## config.mk

```make
export PLATFORM = ihp-sg13g2
export DESIGN_NAME = psum_acc_ctrl
export DESIGN_NICKNAME = d
export VERILOG_FILES = /design/src/rtl/psum_acc_ctrl.sv
export SDC_FILE = /design/constraint.sdc
export NUM_CORES = 1
export LEC_CHECK = 0
export BUFFER_PORTS_ARGS = -buffer_cell sg13g2_buf_1
export CORE_ASPECT_RATIO = 1.25
export CORE_UTILIZATION = 33
export DETAILED_ROUTE_END_ITERATION = 6
export RECOVER_POWER = 50
export SYNTH_ARGS = -nofsm -noshare
export SYNTH_HDL_FRONTEND = slang
export SYNTH_SLANG_ARGS = --single-unit
```

## constraint.sdc

```tcl
create_clock -name clk -period 2.7 [get_ports clk]
set_clock_uncertainty 0.1 [all_clocks]
set_input_delay 0.405 -clock clk [delete_from_list [all_inputs] [get_ports clk]]
set_output_delay 0.405 -clock clk [all_outputs]
set_load 0.03 [all_outputs]
```

## src/rtl/psum_acc_ctrl.sv

```systemverilog
// psum_acc_ctrl: partial-sum accumulation controller for one PE.
// This block drives the PE's psum scratchpad port. For each output it:
//   1. accepts a job length,
//   2. loads the upstream psum into the scratchpad,
//   3. adds one signed product per cycle with a read-modify-write,
//   4. presents the result downstream and clears the scratchpad.
//
// Ports
//   clk, rst                      clock; synchronous active-high reset
//   cfg_valid/cfg_len/cfg_ready   job length handshake (accepted in IDLE)
//   ipsum_valid/data/ready        upstream psum handshake (accepted in LOAD)
//   prod_valid/data/ready         signed product stream (accepted in ACC)
//   spad_wen/wdata/ren/rdata      scratchpad port; rdata is combinational from ren
//   opsum_valid/data/ready        downstream psum handshake (OUT)
//   busy                          controller not idle
module psum_acc_ctrl #(
  parameter int PSUM_W = 24,
  parameter int PROD_W = 16,
  parameter int CNT_W  = 8
) (
  input  logic              clk,
  input  logic              rst,
  input  logic              cfg_valid,
  input  logic [CNT_W-1:0]  cfg_len,
  output logic              cfg_ready,
  input  logic              ipsum_valid,
  input  logic [PSUM_W-1:0] ipsum_data,
  output logic              ipsum_ready,
  input  logic              prod_valid,
  input  logic [PROD_W-1:0] prod_data,
  output logic              prod_ready,
  output logic              spad_wen,
  output logic [PSUM_W-1:0] spad_wdata,
  output logic              spad_ren,
  input  logic [PSUM_W-1:0] spad_rdata,
  output logic              opsum_valid,
  output logic [PSUM_W-1:0] opsum_data,
  input  logic              opsum_ready,
  output logic              busy
);

  typedef enum logic [1:0] {IDLE, LOAD, ACC, OUT} state_t;

  state_t            state, state_nxt;
  logic [CNT_W-1:0]  len, len_nxt;
  logic [CNT_W-1:0]  cnt, cnt_nxt;
  logic [PSUM_W-1:0] prod_ext;

  // Sign-extend the product to psum width. The add below wraps mod 2^PSUM_W.
  assign prod_ext = PSUM_W'(signed'(prod_data));

  always_ff @(posedge clk) begin
    if (rst) begin
      state <= IDLE;
      len   <= '0;
      cnt   <= '0;
    end else begin
      state <= state_nxt;
      len   <= len_nxt;
      cnt   <= cnt_nxt;
    end
  end

  always_comb begin
    state_nxt   = state;
    len_nxt     = len;
    cnt_nxt     = cnt;
    cfg_ready   = 1'b0;
    ipsum_ready = 1'b0;
    prod_ready  = 1'b0;
    spad_wen    = 1'b0;
    spad_wdata  = '0;
    spad_ren    = 1'b0;
    opsum_valid = 1'b0;
    opsum_data  = '0;
    busy        = (state != IDLE);

    case (state)
      IDLE: begin
        cfg_ready = 1'b1;
        if (cfg_valid) begin
          len_nxt   = cfg_len;
          cnt_nxt   = '0;
          state_nxt = LOAD;
        end
      end
      LOAD: begin
        ipsum_ready = 1'b1;
        if (ipsum_valid) begin
          spad_wen   = 1'b1;
          spad_wdata = ipsum_data;
          state_nxt  = (len != '0) ? ACC : OUT;
        end
      end
      ACC: begin
        // Read stays on all through ACC, so the old value is ready on the
        // same cycle a product arrives. This gives one product per cycle.
        prod_ready = 1'b1;
        spad_ren   = 1'b1;
        if (prod_valid) begin
          spad_wen   = 1'b1;
          spad_wdata = spad_rdata + prod_ext;
          // Test cnt against len-1 so cnt never wraps, even for len = max.
          if (cnt == len - CNT_W'(1)) begin
            cnt_nxt   = '0;
            state_nxt = OUT;
          end else begin
            cnt_nxt = cnt + CNT_W'(1);
          end
        end
      end
      OUT: begin
        spad_ren    = 1'b1;
        opsum_valid = 1'b1;
        opsum_data  = spad_rdata;
        if (opsum_ready) begin
          spad_wen   = 1'b1;   // wdata stays 0: clear the spad for the next job
          state_nxt  = IDLE;
        end
      end
      default: state_nxt = IDLE;
    endcase

    // All outputs are forced low during reset, even before the first edge
    // has pulled state back to IDLE.
    if (rst) begin
      cfg_ready   = 1'b0;
      ipsum_ready = 1'b0;
      prod_ready  = 1'b0;
      spad_wen    = 1'b0;
      spad_wdata  = '0;
      spad_ren    = 1'b0;
      opsum_valid = 1'b0;
      opsum_data  = '0;
      busy        = 1'b0;
    end
  end

endmodule

```

## ihp-sg13g2_excerpts/config.mk

```make
# Excerpt of ihp-sg13g2/config.mk
# The design's config.mk overrides what is set with ?=.
export DONT_USE_CELLS += \
sg13g2_lgcp_1 \
sg13g2_sighold \
sg13g2_slgcp_1 \
sg13g2_dfrbp_2
export MIN_ROUTING_LAYER    ?= Metal2
export MAX_ROUTING_LAYER    ?= Metal5
```

## ihp-sg13g2_excerpts/tech.lef

```lef
# Excerpt of ihp-sg13g2/lef/sg13g2_tech.lef
LAYER Metal2
  TYPE ROUTING ;
  DIRECTION VERTICAL ;
  PITCH 0.48 ;
  WIDTH 0.20 ;
END Metal2
LAYER Metal3
  TYPE ROUTING ;
  DIRECTION HORIZONTAL ;
  PITCH 0.42 ;
  WIDTH 0.20 ;
END Metal3
LAYER Metal4
  TYPE ROUTING ;
  DIRECTION VERTICAL ;
  PITCH 0.48 ;
  WIDTH 0.20 ;
END Metal4
LAYER Metal5
  TYPE ROUTING ;
  DIRECTION HORIZONTAL ;
  PITCH 0.42 ;
  WIDTH 0.20 ;
END Metal5
# Excerpt of ihp-sg13g2/lef/sg13g2_stdcell.lef
SITE CoreSite
  CLASS CORE ;
  SIZE 0.48 BY 3.78 ;
END CoreSite
```

## ihp-sg13g2_excerpts/setRC.tcl

```tcl
# Excerpt of ihp-sg13g2/setRC.tcl
# Resistance in kohm and capacitance in pF, per um of wire. Final timing uses extracted values instead.
set_layer_rc -layer Metal2 -resistance 2.53519E-03 -capacitance 1.69121E-04
set_layer_rc -layer Metal3 -resistance 1.54329E-03 -capacitance 1.82832E-04
set_layer_rc -layer Metal4 -resistance 6.31424E-04 -capacitance 1.66454E-04
set_layer_rc -layer Metal5 -resistance 6.84051E-04 -capacitance 8.57431E-05
set_wire_rc -signal -resistance 2.07259E-03 -capacitance 1.73072E-04
set_wire_rc -clock -resistance 2.48603E-03 -capacitance 1.44812E-04
```

## ihp-sg13g2_excerpts/cells.lib

```liberty
/* An excerpt, not the whole library; the values are those that the flow read. Cells: for some kinds
   of gate, the type with the most total area after synthesis of run 1. Some cells of the worst
   setup path after layout of run 1 are included. Some of that path's arcs have their delay table,
   in full. Further tables are examples, with their first few index points only. Other cells,
   attributes and tables are omitted. */
/* ihp-sg13g2/lib/sg13g2_stdcell_typ_1p20V_25C.lib */
library (sg13g2_stdcell_typ_1p20V_25C) {
  delay_model : table_lookup;
  capacitive_load_unit (1,pf);
  leakage_power_unit : "1pW";
  time_unit : "1ns";
  voltage_unit : "1V";
  nom_temperature : 25;
  nom_voltage : 1.2;
  operating_conditions (sg13g2_stdcell_typ_1p20V_25C) {
    process : 1;
    temperature : 25;
    voltage : 1.2;
  }
  power_lut_template (POWER_7x7ds1) {
    variable_1 : input_transition_time;
    variable_2 : total_output_net_capacitance;
  }
  lu_table_template (TIMING_DELAY_7x7ds1) {
    variable_1 : input_net_transition;
    variable_2 : total_output_net_capacitance;
  }
  power_lut_template (passive_POWER_7x1ds1) {
    variable_1 : input_transition_time;
  }
  cell (sg13g2_and2_1) {
    area : 9.072;
    cell_leakage_power : 137.61;
    pin (X) {
      direction : "output";
      function : "(A*B)";
      max_capacitance : 0.3;
    }
    pin (A) {
      direction : "input";
      capacitance : 0.00254256;
    }
    pin (B) {
      direction : "input";
      capacitance : 0.00253612;
    }
  }
  cell (sg13g2_buf_2) {
    area : 9.072;
    pin (X) {
      direction : "output";
      function : "A";
      max_capacitance : 0.6;
      timing () {
        related_pin : "A";
        timing_sense : positive_unate;
        timing_type : combinational;
        cell_rise (TIMING_DELAY_7x7ds1) {
          index_1 ("0.0186, 0.0966, 0.174, 0.3294, 0.6408, 1.263, 2.5074");
          index_2 ("0.001, 0.0468, 0.078, 0.1296, 0.216, 0.36, 0.6");
          values ( \
            "0.0560683, 0.126202, 0.169967, 0.241918, 0.362315, 0.562233, 0.895548", \
            "0.0935084, 0.164723, 0.20844, 0.280341, 0.400506, 0.601202, 0.934418", \
            "0.117733, 0.190429, 0.234213, 0.306203, 0.42641, 0.626761, 0.960431", \
            "0.152792, 0.229717, 0.272788, 0.344359, 0.46425, 0.664215, 0.997503", \
            "0.200937, 0.287749, 0.330368, 0.401223, 0.520785, 0.719891, 1.05289", \
            "0.26609, 0.368462, 0.411913, 0.48229, 0.601108, 0.800279, 1.13212", \
            "0.354724, 0.48041, 0.528316, 0.600564, 0.719995, 0.917843, 1.24889" \
          );
        }
      }
    }
    pin (A) {
      direction : "input";
      capacitance : 0.00261926;
    }
  }
  cell (sg13g2_dfrbpq_1) {
    area : 48.9888;
    cell_leakage_power : 510.516;
    pin (Q) {
      direction : "output";
      function : "IQ";
      max_capacitance : 0.3;
    }
    pin (CLK) {
      direction : "input";
      capacitance : 0.00276968;
      internal_power () {
        rise_power (passive_POWER_7x1ds1) {
          index_1 ("0.0186, 0.0966, 0.174");
          values ( \
            "0.0110468, 0.0106605, 0.0106869" \
          );
        }
      }
    }
    pin (D) {
      direction : "input";
      capacitance : 0.00141962;
    }
    pin (RESET_B) {
      direction : "input";
      capacitance : 0.00508666;
    }
    ff (IQ,IQN) {
      clear : "RESET_B'";
      clocked_on : "CLK";
      next_state : "D";
    }
  }
  cell (sg13g2_nand2_1) {
    area : 7.2576;
    cell_leakage_power : 81.2456;
    pin (Y) {
      direction : "output";
      function : "!(A*B)";
      max_capacitance : 0.3;
    }
    pin (A) {
      direction : "input";
      capacitance : 0.00288593;
    }
    pin (B) {
      direction : "input";
      capacitance : 0.00297812;
    }
  }
  cell (sg13g2_nor2_1) {
    area : 7.2576;
    cell_leakage_power : 82.9235;
    pin (Y) {
      direction : "output";
      function : "!(A+B)";
      max_capacitance : 0.3;
    }
    pin (A) {
      direction : "input";
      capacitance : 0.00304068;
    }
    pin (B) {
      direction : "input";
      capacitance : 0.00291906;
    }
  }
  cell (sg13g2_or3_1) {
    area : 12.7008;
    pin (X) {
      direction : "output";
      function : "(A+B+C)";
      max_capacitance : 0.3;
      timing () {
        related_pin : "C";
        timing_sense : positive_unate;
        timing_type : combinational;
        cell_fall (TIMING_DELAY_7x7ds1) {
          index_1 ("0.0186, 0.0966, 0.174, 0.3294, 0.6408, 1.263, 2.5074");
          index_2 ("0.001, 0.0234, 0.039, 0.0648, 0.108, 0.18, 0.3");
          values ( \
            "0.11264, 0.18736, 0.225768, 0.284654, 0.381402, 0.541525, 0.807811", \
            "0.141305, 0.216676, 0.254781, 0.314059, 0.410709, 0.570823, 0.837259", \
            "0.164365, 0.241043, 0.27962, 0.339115, 0.436031, 0.596188, 0.862563", \
            "0.199386, 0.278259, 0.316905, 0.37684, 0.474305, 0.634851, 0.901166", \
            "0.247848, 0.333104, 0.372336, 0.432446, 0.529649, 0.690653, 0.957826", \
            "0.310212, 0.407046, 0.448191, 0.509213, 0.606431, 0.766258, 1.0334", \
            "0.393843, 0.510343, 0.555991, 0.619816, 0.718433, 0.879112, 1.14576" \
          );
        }
      }
    }
    pin (A) {
      direction : "input";
      capacitance : 0.00259423;
    }
    pin (B) {
      direction : "input";
      capacitance : 0.00252763;
    }
    pin (C) {
      direction : "input";
      capacitance : 0.00240308;
    }
  }
  cell (sg13g2_xnor2_1) {
    area : 14.5152;
    cell_leakage_power : 194.767;
    pin (Y) {
      direction : "output";
      function : "!(A^B)";
      max_capacitance : 0.3;
      internal_power () {
        related_pin : "B";
        rise_power (POWER_7x7ds1) {
          index_1 ("0.0186, 0.0966, 0.174");
          index_2 ("0.001, 0.0234");
          values ( \
            "0.00795466, 0.0079216", \
            "0.00761747, 0.00777512", \
            "0.00762305, 0.00778906" \
          );
        }
      }
    }
    pin (A) {
      direction : "input";
      capacitance : 0.00562179;
    }
    pin (B) {
      direction : "input";
      capacitance : 0.00508831;
    }
  }
}
```

-- Use of the excerpt's cells after synthesis of run 1
- cells by type (cell ; count ; total area (um2)):
    dfrbpq_1 ; 18 ; 881.8
    xnor2_1 ; 31 ; 450.0
    nor2_1 ; 61 ; 442.7
    nand2_1 ; 48 ; 348.4
    and2_1 ; 37 ; 335.7
    buf_2 ; 5 ; 45.4
    or3_1 ; 1 ; 12.7
    other types (27) ; 254 ; 2611.8
    total ; 455 ; 5128.4

-- Cell delays on the worst setup path of the routed design of run 1
Extracted parasitics: loads include the wires, and delays are computed at the effective capacitance, not at the whole load.
- path type: input port to output port
- arrival at the input port: 0.4050 ns
- arcs (cell ; timing arc ; transitions ; input wire delay (ns) ; input transition (ns) ; load capacitance (pF) ; arc delay (ns) ; arrival at the output (ns)):
    buf_1 ; A->X ; fall->fall ; 0.0000 ; 0.0001 ; 0.0098 ; 0.0664 ; 0.4715
    xnor2_1 ; A->Y ; fall->fall ; 0.0001 ; 0.0386 ; 0.0071 ; 0.1068 ; 0.5784
    or3_1 ; C->X ; fall->fall ; 0.0001 ; 0.0616 ; 0.0092 ; 0.1559 ; 0.7343
    or2_1 ; B->X ; fall->fall ; 0.0001 ; 0.0515 ; 0.0039 ; 0.1078 ; 0.8423
    or4_1 ; B->X ; fall->fall ; 0.0000 ; 0.0304 ; 0.0123 ; 0.2290 ; 1.0713
    a22oi_1 ; A1->Y ; fall->rise ; 0.0002 ; 0.0708 ; 0.0164 ; 0.1655 ; 1.2370
    nor3_1 ; B->Y ; rise->fall ; 0.0002 ; 0.1724 ; 0.0084 ; 0.0999 ; 1.3371
    o21ai_1 ; A2->Y ; fall->rise ; 0.0001 ; 0.0645 ; 0.0126 ; 0.1592 ; 1.4963
    buf_2 ; A->X ; rise->rise ; 0.0002 ; 0.1564 ; 0.0192 ; 0.1408 ; 1.6373
    buf_1 ; A->X ; rise->rise ; 0.0002 ; 0.0531 ; 0.0084 ; 0.0862 ; 1.7237
    xnor2_1 ; A->Y ; rise->fall ; 0.0001 ; 0.0438 ; 0.0060 ; 0.0793 ; 1.8031
    o21ai_1 ; A2->Y ; fall->rise ; 0.0001 ; 0.0551 ; 0.0035 ; 0.0904 ; 1.8937
    buf_1 ; A->X ; rise->rise ; 0.0000 ; 0.0909 ; 0.0362 ; 0.1819 ; 2.0756
- arrival time: 2.0765 ns
- data required time: 2.1950 ns
- path slack: 0.1185 ns

==> metrics.txt, run 1 <==
synthesis-stage register bit count=18; initial antenna violation count=0; area used by sequential logic in the layout=a little under 900 um2; remaining antenna violation count after routing=0; final-layout worst hold slack=between 0.2 and 0.25 ns; cell types occupying the most area after synthesis=sg13g2_dfrbpq_1 (17%), sg13g2_xnor2_1 (8.8%), sg13g2_nor2_1 (8.6%); source-to-sink clock delay at the later pin of the worst-skew pair=0.19 ns; critical path type=in -> out; leakage dissipation=about 0.55 uW; maximum vdd ir drop=2400 uV; initial cell density of the core=0.340; final cycle utilization of the critical path=0.956; Slew HR=0.879; Hold-fix buffers, CTS=0; CTS Buffer Depth=2; CP dominant cell by count=sg13g2_buf_1; status=complete, no violations; Least-Margin Pin Slew=slightly above 0.3 ns; endpoint class of the critical path=primary output; number of vias in the routed layout=3,481; via count of the first global-routing pass=between 3,000 and 4,000; mean area per synthesized cell=between 10 and 15 um2; min-delay worst type=reg -> reg; remaining design rule violation count=0; htree depth=2; ratio of cells with drive above 1 in the final layout=0.0482; number of setup violations in the final report=0; post-synthesis instance area=just over 5000 um2; top library cells by usage in the layout, fill and taps aside=sg13g2_buf_1 (170), sg13g2_nor2_1 (58), sg13g2_nand2_1 (47), sg13g2_a21oi_1 (36), sg13g2_and2_1 (36); clock tree from TritonCTS=built; Setup WS post-layout=between 0.1 and 0.15 ns; Core Region=between 15,000 and 20,000 um2; FMAX=a little under 400 MHz; die width=between 100 and 150 um; number of rows created at floorplan=36; DP Worst Slack=-0.00567 ns; detailed router's first-iteration violation count=about 180; diode insertion count for antenna repair=0; crit-path cells=buf_1, xnor2_1, or3_1, or2_1, or4_1, a22oi_1, nor3_1, o21ai_1, buf_2, buf_1, xnor2_1, o21ai_1, buf_1; CP max-delay cell=sg13g2_or4_1; number of pins exceeding their max-slew limit in the final report=0; largest area contributor in the synthesized netlist=sg13g2_dfrbpq_1; number of synthesis warnings=1; number of instances in the synthesized netlist=455; sequential share of the synthesized area=0.172; clock tree root buffer cell=sg13g2_buf_4; number of buffers created by CTS=5; # port buffers=about 130; number of iterations in the first detailed-routing pass=4; highest fanout seen on the critical path=4; Synth cell types=34; number of nets in the finished design=~700; utilization after layout=0.418; standard cell area after detailed placement=roughly 6000 um2; total of max-cap violations=0; most frequent standard cell in the layout excluding fill and tap cells=sg13g2_buf_1; global placer's final weighted congestion=approximately 0.59; Chip Height=roughly 170 um; number of primary I/O pins=about 130; overall die area=25,500 um2; largest net degree at the start of global routing=9; data arrival time of the critical path=2.08 ns; DP Wirelength=roughly 12,000 um; FILL cells=1,058; highest cell delay on the worst timing path=~0.23 ns; summed negative setup slack over all endpoints=0 ns; number of vias per cell after detailed routing=roughly 5.6; Routed WL=13,900 um; post-route standard cell area excluding fillers=between 6000 and 7000 um2; overflow left after global routing=0; area added between synthesis and finish=23.0%; wire length of the first global-routing pass=approximately 22,000 um; area of the multi-input gates=3750 um2; Data required, critical path=2.19 ns; PD cells=132 nW/um2; Avg WL per Cell=22.4 um; GRT Total Usage=0.0718; clock slew at the register clock pins of the worst setup and hold paths=0.04 ns; total number of tap cells=0; fraction of post-synthesis cell area in the top cell type by area=0.172; shortest clock period the worst path allows after layout=between 2 and 3 ns; number of max-fanout violations in the final report=0; sink count of the clock tree=18; final-report hold violation count=0; critical path startpoint category=input port
==> power by group <==
group	switching, uW	internal (uW)	total (uW)
logic	181	128	309
clock network	66.1	70.3	137
registers	9.23	377	386
total	256	576	832
==> sequential cells by signal, summed over array words and instances (netlist names) <==
signal and count:
cnt 8, len 8, state 2
==> layer usage <==
| layer | global-route usage | routed length [um] | vias to the layer above |
|---|---|---|---|
| Metal1 | - | - | 1865 |
| Metal2 | 0.201 | 8030 | 1513 |
| Metal3 | 0.0981 | 5420 | 103 |
| Metal4 | 0 | 504 | 0 |
| Metal5 | 0 | 0 | - |
==> kinds of logic after synthesis <==
| logic type | synth area share |
|---|---|
| XOR/XNOR | 0.127 |
| other | 0.00142 |
| flip-flops | 0.172 |
| multiplexers | 0.0106 |
| AND/OR/NAND/NOR | 0.374 |
| buffers and inverters | 0.101 |
| AO/OA/AOI/OAI | 0.214 |
==> worst max-delay path, delay by kind of cell <==
family          cells  cell delay (ns)
compound gates      3             0.42
simple gates        4             0.60
buf+inv             4             0.48
xor+xnor            2             0.19
==> metrics by stage <==
| step | total power, uW | instances |
|---|---|---|
| finish | 832 | 623 |
| global route | 884 | 623 |
| CTS | 824 | 610 |
| detailed placement | 684 | 599 |
| global placement | 678 | 599 |
| floorplan | 605 | 472 |
==> Yosys cell counts <==
library cell / instances
sg13g2_xnor2_1: 31
sg13g2_buf_8: 2
sg13g2_and3_1: 4
sg13g2_and3_2: 1
sg13g2_or3_1: 1
sg13g2_nand2b_1: 7
sg13g2_xor2_1: 14
sg13g2_nand3_1: 16
sg13g2_o21ai_1: 24
sg13g2_dlygate4sd1_1: 1
sg13g2_nand2_1: 48
sg13g2_nor2_1: 61
sg13g2_or4_1: 1
sg13g2_buf_2: 5
sg13g2_or3_2: 2
sg13g2_buf_4: 12
sg13g2_mux2_1: 3
sg13g2_a21oi_1: 36
sg13g2_nor4_1: 5
sg13g2_nor2_2: 2
sg13g2_or2_1: 6
sg13g2_dfrbpq_1: 18
sg13g2_tiehi: 1
sg13g2_nor3_1: 15
sg13g2_a221oi_1: 9
sg13g2_inv_1: 18
sg13g2_a21o_1: 12
sg13g2_nor2b_1: 11
sg13g2_and2_1: 37
sg13g2_and2_2: 1
sg13g2_nand3b_1: 4
sg13g2_nand4_1: 3
sg13g2_buf_1: 19
sg13g2_a22oi_1: 25
==> cell type report <==
cell class | count | share of cell area
clock inverters | 2 | 0.00173
inverters | 18 | 0.0155
flip-flops and latches | 18 | 0.140
clock buffers | 5 | 0.0115
tie cells | 18 | 0.0207
multi-input cells | 379 | 0.594
repair buffers | 183 | 0.217
==> repair_timing <==
action | in CTS | in global routing
pin swaps | 2 | 18
setup buffers | 4 | 13
setup endpoints to repair | 1 | 9
endpoints found under the hold margin | 0 | 0
resized for setup | 1 | 17
==> final timing paths <==
kind | slack [ns] | startpoint | cells after the start | endpoint
min | 0.22 | len[6] | 2 | len[6]
max | 0.12 | spad_rdata[8] | 13 | spad_wdata[15]
min reg2reg | 0.22 | len[6] | 2 | len[6]
max reg2reg | 0.87 | len[0] | 9 | cnt[0]
No activity file was read; power rests on OpenSTA's default activity.
==> inputs of run 2 (changes only) <==
- CORE_UTILIZATION: 33 -> 24
==> metrics.txt, run 2 (synthesis gave the netlist of run 1 again) <==
area added between synthesis and finish=24.9%; minimum setup slack among reg-to-reg paths=0.83 ns (-0.04 ns); die width=166 um (+13%); Least-Margin Pin Slew=0.412 ns (+0.109 ns); number of nets in the finished design=694 (-1.0%); count of cells along the worst register-to-register path=9 (unchanged); final-report hold violation count=0 (unchanged); min-delay worst type=reg -> reg; DP Wirelength=12,400 um (+4.8%); total Metal4 wirelength after detailed routing=285 um (-43%); WP depth=13 (unchanged); biggest regs=cnt: 8 flops, len: 8 flops, state: 2 flops; data arrival time of the critical path=2.05 ns (-0.03 ns); GRT Total Usage=0.0577 (-0.0141); ratio of cells with drive above 1 in the final layout=0.0584 (+0.0103); setup repair after global routing missed its margin=true; # port buffers=132 (unchanged); detailed router's first-iteration violation count=141 (-21%); top library cells by usage in the layout, fill and taps aside=sg13g2_buf_1 (156), sg13g2_nor2_1 (59), sg13g2_nand2_1 (47), sg13g2_and2_1 (37), sg13g2_a21oi_1 (36); area used by sequential logic in the layout=882 um2 (unchanged); Hold-fix buffers, CTS=0 (unchanged); number of pins exceeding their max-slew limit in the final report=0 (unchanged); final cycle utilization of the critical path=0.946 (-0.0106); number of rows created at floorplan=42 (+17%); first element of the critical path=prod_data[8]; overflow left after global routing=0 (unchanged); sink count of the clock tree=18 (unchanged); number of iterations in the first detailed-routing pass=4 (unchanged); status=complete, no violations; highest fanout seen on the critical path=7 (+3); summed negative setup slack over all endpoints=0 ns (unchanged); wire length of the first global-routing pass=22,100 um (+2.5%); total of max-cap violations=0 (unchanged); Slew HR=0.836 (-0.0436); Core Region=20,700 um2 (+37%); number of primary I/O pins=133 (unchanged); number of vias in the routed layout=3,386 (-2.7%); highest cell delay on the worst timing path=0.23 ns (about the same); initial cell density of the core=0.248 (-0.0916); clock slew at the register clock pins of the worst setup and hold paths=0.02 ns (-0.02 ns); overall die area=32,900 um2 (+29%); clock tree root buffer cell=sg13g2_buf_8; number of buffers created by CTS=5 (unchanged); source-to-sink clock delay at the later pin of the worst-skew pair=0.14 ns (-0.05 ns); wl on Metal2=8140 um (+1.5%); leakage dissipation=0.899 uW (+62%); FILL cells=1,489 (+41%); post-route standard cell area excluding fillers=6410 um2 (+1.6%); initial antenna violation count=0 (unchanged); Chip Height=198 um (+14%); total number of tap cells=0 (unchanged); number of vias per cell after detailed routing=5.50 (-1.6%); largest net degree at the start of global routing=9 (unchanged); global placer's final weighted congestion=0.557 (-6.2%); critical path type=in -> out; PD cells=143 nW/um2 (+8.1%); CTS Buffer Depth=2 (unchanged); Critical path destination=spad_wdata[17]; shortest clock period the worst path allows after layout=2.55 ns (-0.0286 ns); most frequent standard cell in the layout excluding fill and tap cells=sg13g2_buf_1; endpoint class of the critical path=primary output; CP max-delay cell=sg13g2_or4_1; clock tree from TritonCTS=built; reg2reg end=cnt[4]; Reg2Reg Launch Point=len[0]; number of max-fanout violations in the final report=0 (unchanged); remaining antenna violation count after routing=0 (unchanged); number of buffers and inverters on the critical path=3 (-1); crit-path cells=buf_16, xnor2_1, or3_1, or2_1, or4_1, a22oi_1, nor3_2, o21ai_1, buf_1, and2_2, a221oi_1, o21ai_1, buf_1; Data required, critical path=2.19 ns (about the same); htree depth=2 (unchanged); FMAX=392 MHz (+1.1%); critical path startpoint category=input port; number of setup violations in the final report=0 (unchanged); standard cell area after detailed placement=6050 um2 (+0.21%); area of the multi-input gates=3750 um2 (about the same); remaining design rule violation count=0 (unchanged); top cell family by delay on the critical path=simple AND/OR/NAND/NOR gates; Routed WL=14,600 um (+4.7%); final-layout worst hold slack=0.211 ns (-0.00948 ns); diode insertion count for antenna repair=0 (unchanged); via count of the first global-routing pass=3,386 (+0.86%); DR WL Metal3=6170 um (+14%); maximum vdd ir drop=3920 uV (+63%); Avg WL per Cell=23.7 um (+5.9%)
## run 2: tightest hold or removal path, cell delays in order (launching register included)
cell	delay [ns]
sg13g2_dfrbpq_1	0.18
sg13g2_nand2_1	0.04
sg13g2_a21oi_1	0.05
## run 2: layer usage
metal | part of all wire | track usage
Metal5 | 0 | 0
Metal2 | 0.56 | 0.150
Metal3 | 0.42 | 0.0886
Metal4 | 0.020 | 0
## run 2: power breakdown
part,total [uW],internal (uW),switching [uW]
logic,315,132,183
registers,388,378,9.44
clock network,211,138,72.1
total,914,649,264
## run 2: layout make-up
cell class,count,share of cell area
clock buffer,5,0.0184
clock inverter,2,0.00170
inverter,18,0.0153
multi-input combinational,379,0.585
sequential,18,0.138
tie,18,0.0204
timing repair buffer,176,0.222
## run 2: worst min-delay path by stage
stage | from | to | slack, ns | depth (start not counted)
global route | len[6] | len[6] | 0.24 | 2
CTS | len[6] | len[6] | 0.22 | 2
floorplan | len[6] | len[6] | 0.19 | 2
detailed placement | len[6] | len[6] | 0.21 | 2
finish | len[6] | len[6] | 0.21 | 2
global placement | len[6] | len[6] | 0.20 | 2
## run 2: metrics by stage
step / std cells / total power, uW / setup slack (ns) / util
after detailed placement: 600 / 689 / 0.0169 / 0.293
after CTS: 607 / 902 / 0.00786 / 0.299
after global placement: 600 / 688 / 0.0459 / 0.293
final: 616 / 914 / 0.147 / 0.310
after floorplan: 472 / 605 / 0.317 / -
after global routing: 616 / 965 / -0.0131 / 0.310
## run 2: repair_timing
action                                  CTS  global route
endpoints found under the setup margin    0             9
hold endpoints to repair                  0             0
gates resized for setup                   0            29
setup buffers                             0             9
==> inputs of run 3 (changes only) <==
- RECOVER_POWER: 50 -> unset
- clock period: 2.7 -> 2.2 ns (I/O delays scaled with it)
==> metrics.txt, run 3 (synthesis gave the netlist of run 1 again) <==
Setup WS post-layout=-0.195 ns (-0.342 ns); clock slew at the register clock pins of the worst setup and hold paths=0.03 ns (about the same); overall die area=32,900 um2 (unchanged); number of pins exceeding their max-slew limit in the final report=0 (unchanged); critical path startpoint category=input port; setup repair after global routing missed its margin=true; Data required, critical path=1.77 ns (-0.42 ns); wire length of the first global-routing pass=23,300 um (+5.6%); min-delay worst type=reg -> reg; remaining design rule violation count=0 (unchanged); top library cells by usage in the layout, fill and taps aside=sg13g2_buf_1 (206), sg13g2_nor2_1 (56), sg13g2_nand2_1 (47), sg13g2_and2_1 (36), sg13g2_a21oi_1 (35); number of primary I/O pins=133 (unchanged); die width=166 um (unchanged); via count of the first global-routing pass=3,687 (+8.9%); Least-Margin Pin Slew=0.367 ns (-0.0452 ns); shortest clock period the worst path allows after layout=about 2.4 ns; source-to-sink clock delay at the later pin of the worst-skew pair=0.14 ns (about the same); number of max-fanout violations in the final report=0 (unchanged); Core Region=20,700 um2 (unchanged); clock tree from TritonCTS=built; area added between synthesis and finish=37.5%; biggest regs=cnt: 8 flops, len: 8 flops, state: 2 flops; final-report hold violation count=0 (unchanged); ratio of cells with drive above 1 in the final layout=0.0808 (+0.0223); initial antenna violation count=0 (unchanged); sink count of the clock tree=18 (unchanged); maximum vdd ir drop=2180 uV (-44%); endpoint class of the critical path=primary output; detailed router's first-iteration violation count=143 (+1.4%); placed cell count=648 (+8.0%); clock tree root buffer cell=sg13g2_buf_8; PD cells=166 nW/um2 (+16%); leakage dissipation=0.871 uW (-3.1%); Avg WL per Cell=22.2 um (-6.1%); total number of tap cells=0 (unchanged); global placer's final weighted congestion=0.546 (-2.0%); summed negative setup slack over all endpoints=-1.65 ns (-1.65 ns); Chip Height=198 um (unchanged); number of setup violations in the final report=10 (+10); htree depth=2 (unchanged); largest net degree at the start of global routing=9 (unchanged); remaining antenna violation count after routing=0 (unchanged); diode insertion count for antenna repair=0 (unchanged); critical path type=in -> out; GRT Total Usage=0.0608 (+0.00312); highest fanout seen on the critical path=5 (-2); initial cell density of the core=0.248 (unchanged); number of vias per cell after detailed routing=5.32 (-3.3%); number of buffers created by CTS=5 (unchanged); number of nets in the finished design=759 (+9.4%); DP Wirelength=12,800 um (+3.6%); number of rows created at floorplan=42 (unchanged); final cycle utilization of the critical path=1.09; number of vias in the routed layout=3,621 (+6.9%); Routed WL=15,200 um (+3.8%); violations in the final reports=negative setup slack; status=finished with violations; most frequent standard cell in the layout excluding fill and tap cells=sg13g2_buf_1; Slew HR=0.854 (+0.0180); final-layout worst hold slack=0.206 ns (-0.00467 ns); DP Worst Slack=-0.270 ns (-0.287 ns); # port buffers=132 (unchanged); non-filler instance count after layout=681 (+11%); overflow left after global routing=0 (unchanged); number of iterations in the first detailed-routing pass=4 (unchanged); CTS Buffer Depth=2 (unchanged); data arrival time of the critical path=1.97 ns (-0.08 ns); total of max-cap violations=0 (unchanged); FMAX=418 MHz
run 3: final cells by class:
class / count / area (um2)
Multi-Input combinational cell: 379 / 3760
Fill cell: 1445 / 13600
Inverter: 18 / 98.0
Timing Repair Buffer: 241 / 2060
Tie cell: 18 / 131
Clock inverter: 2 / 10.9
Sequential cell: 18 / 882
Clock buffer: 5 / 118
run 3: worst max-delay path, stage by stage:
cell and delay [ns]:
sg13g2_buf_16 0.06, sg13g2_xnor2_1 0.10, sg13g2_or3_1 0.18, sg13g2_or2_1 0.11
sg13g2_or4_1 0.23, sg13g2_a22oi_1 0.17, sg13g2_o21ai_1 0.15, sg13g2_o21ai_1 0.10
sg13g2_buf_2 0.14, sg13g2_nor2_2 0.06, sg13g2_a22oi_1 0.09, sg13g2_nand3_1 0.11
sg13g2_buf_2 0.14
run 3: repair_timing:
| action | in CTS | in global routing |
|---|---|---|
| hold buffers | 0 | 0 |
| gates resized for setup | 28 | 30 |
| setup buffers | 24 | 6 |
| pin swaps | 15 | 28 |
| gates cloned | 0 | 0 |
| endpoints found under the setup margin | 14 | 17 |
| hold endpoints to repair | 0 | 0 |
run 3: where the power goes:
group | internal (uW) | switching, uW | total [uW]
sequential | 464 | 11.7 | 476
clock | 170 | 92.4 | 263
combinational | 199 | 235 | 433
total | 833 | 339 | 1170
run 3: stage by stage:
stage                util  area (um2)  power (uW)
finish              0.342        7050        1170
global route        0.342        7050        1240
CTS                 0.330        6820        1160
detailed placement  0.311        6420         868
global placement    0.311        6420         865
floorplan               -        5310         748
run 3: path summary, 6_finish.rpt:
kind	startpoint	end	slack [ns]	cells past startpoint
worst max-delay path	spad_rdata[8]	spad_wdata[20]	-0.20	13
worst min-delay path	len[6]	len[6]	0.21	2
worst max register to register	len[0]	cnt[1]	0.34	9
worst min register to register	len[6]	len[6]	0.21	2
run 3: metal layers:
layer	routed length (um)	up-vias	global-route usage	part of all wire
Metal5	0	-	0	0
Metal3	6210	54	0.0906	0.41
Metal2	8650	1582	0.162	0.57
Metal4	299	0	0	0.020
Metal1	-	1985	-	-
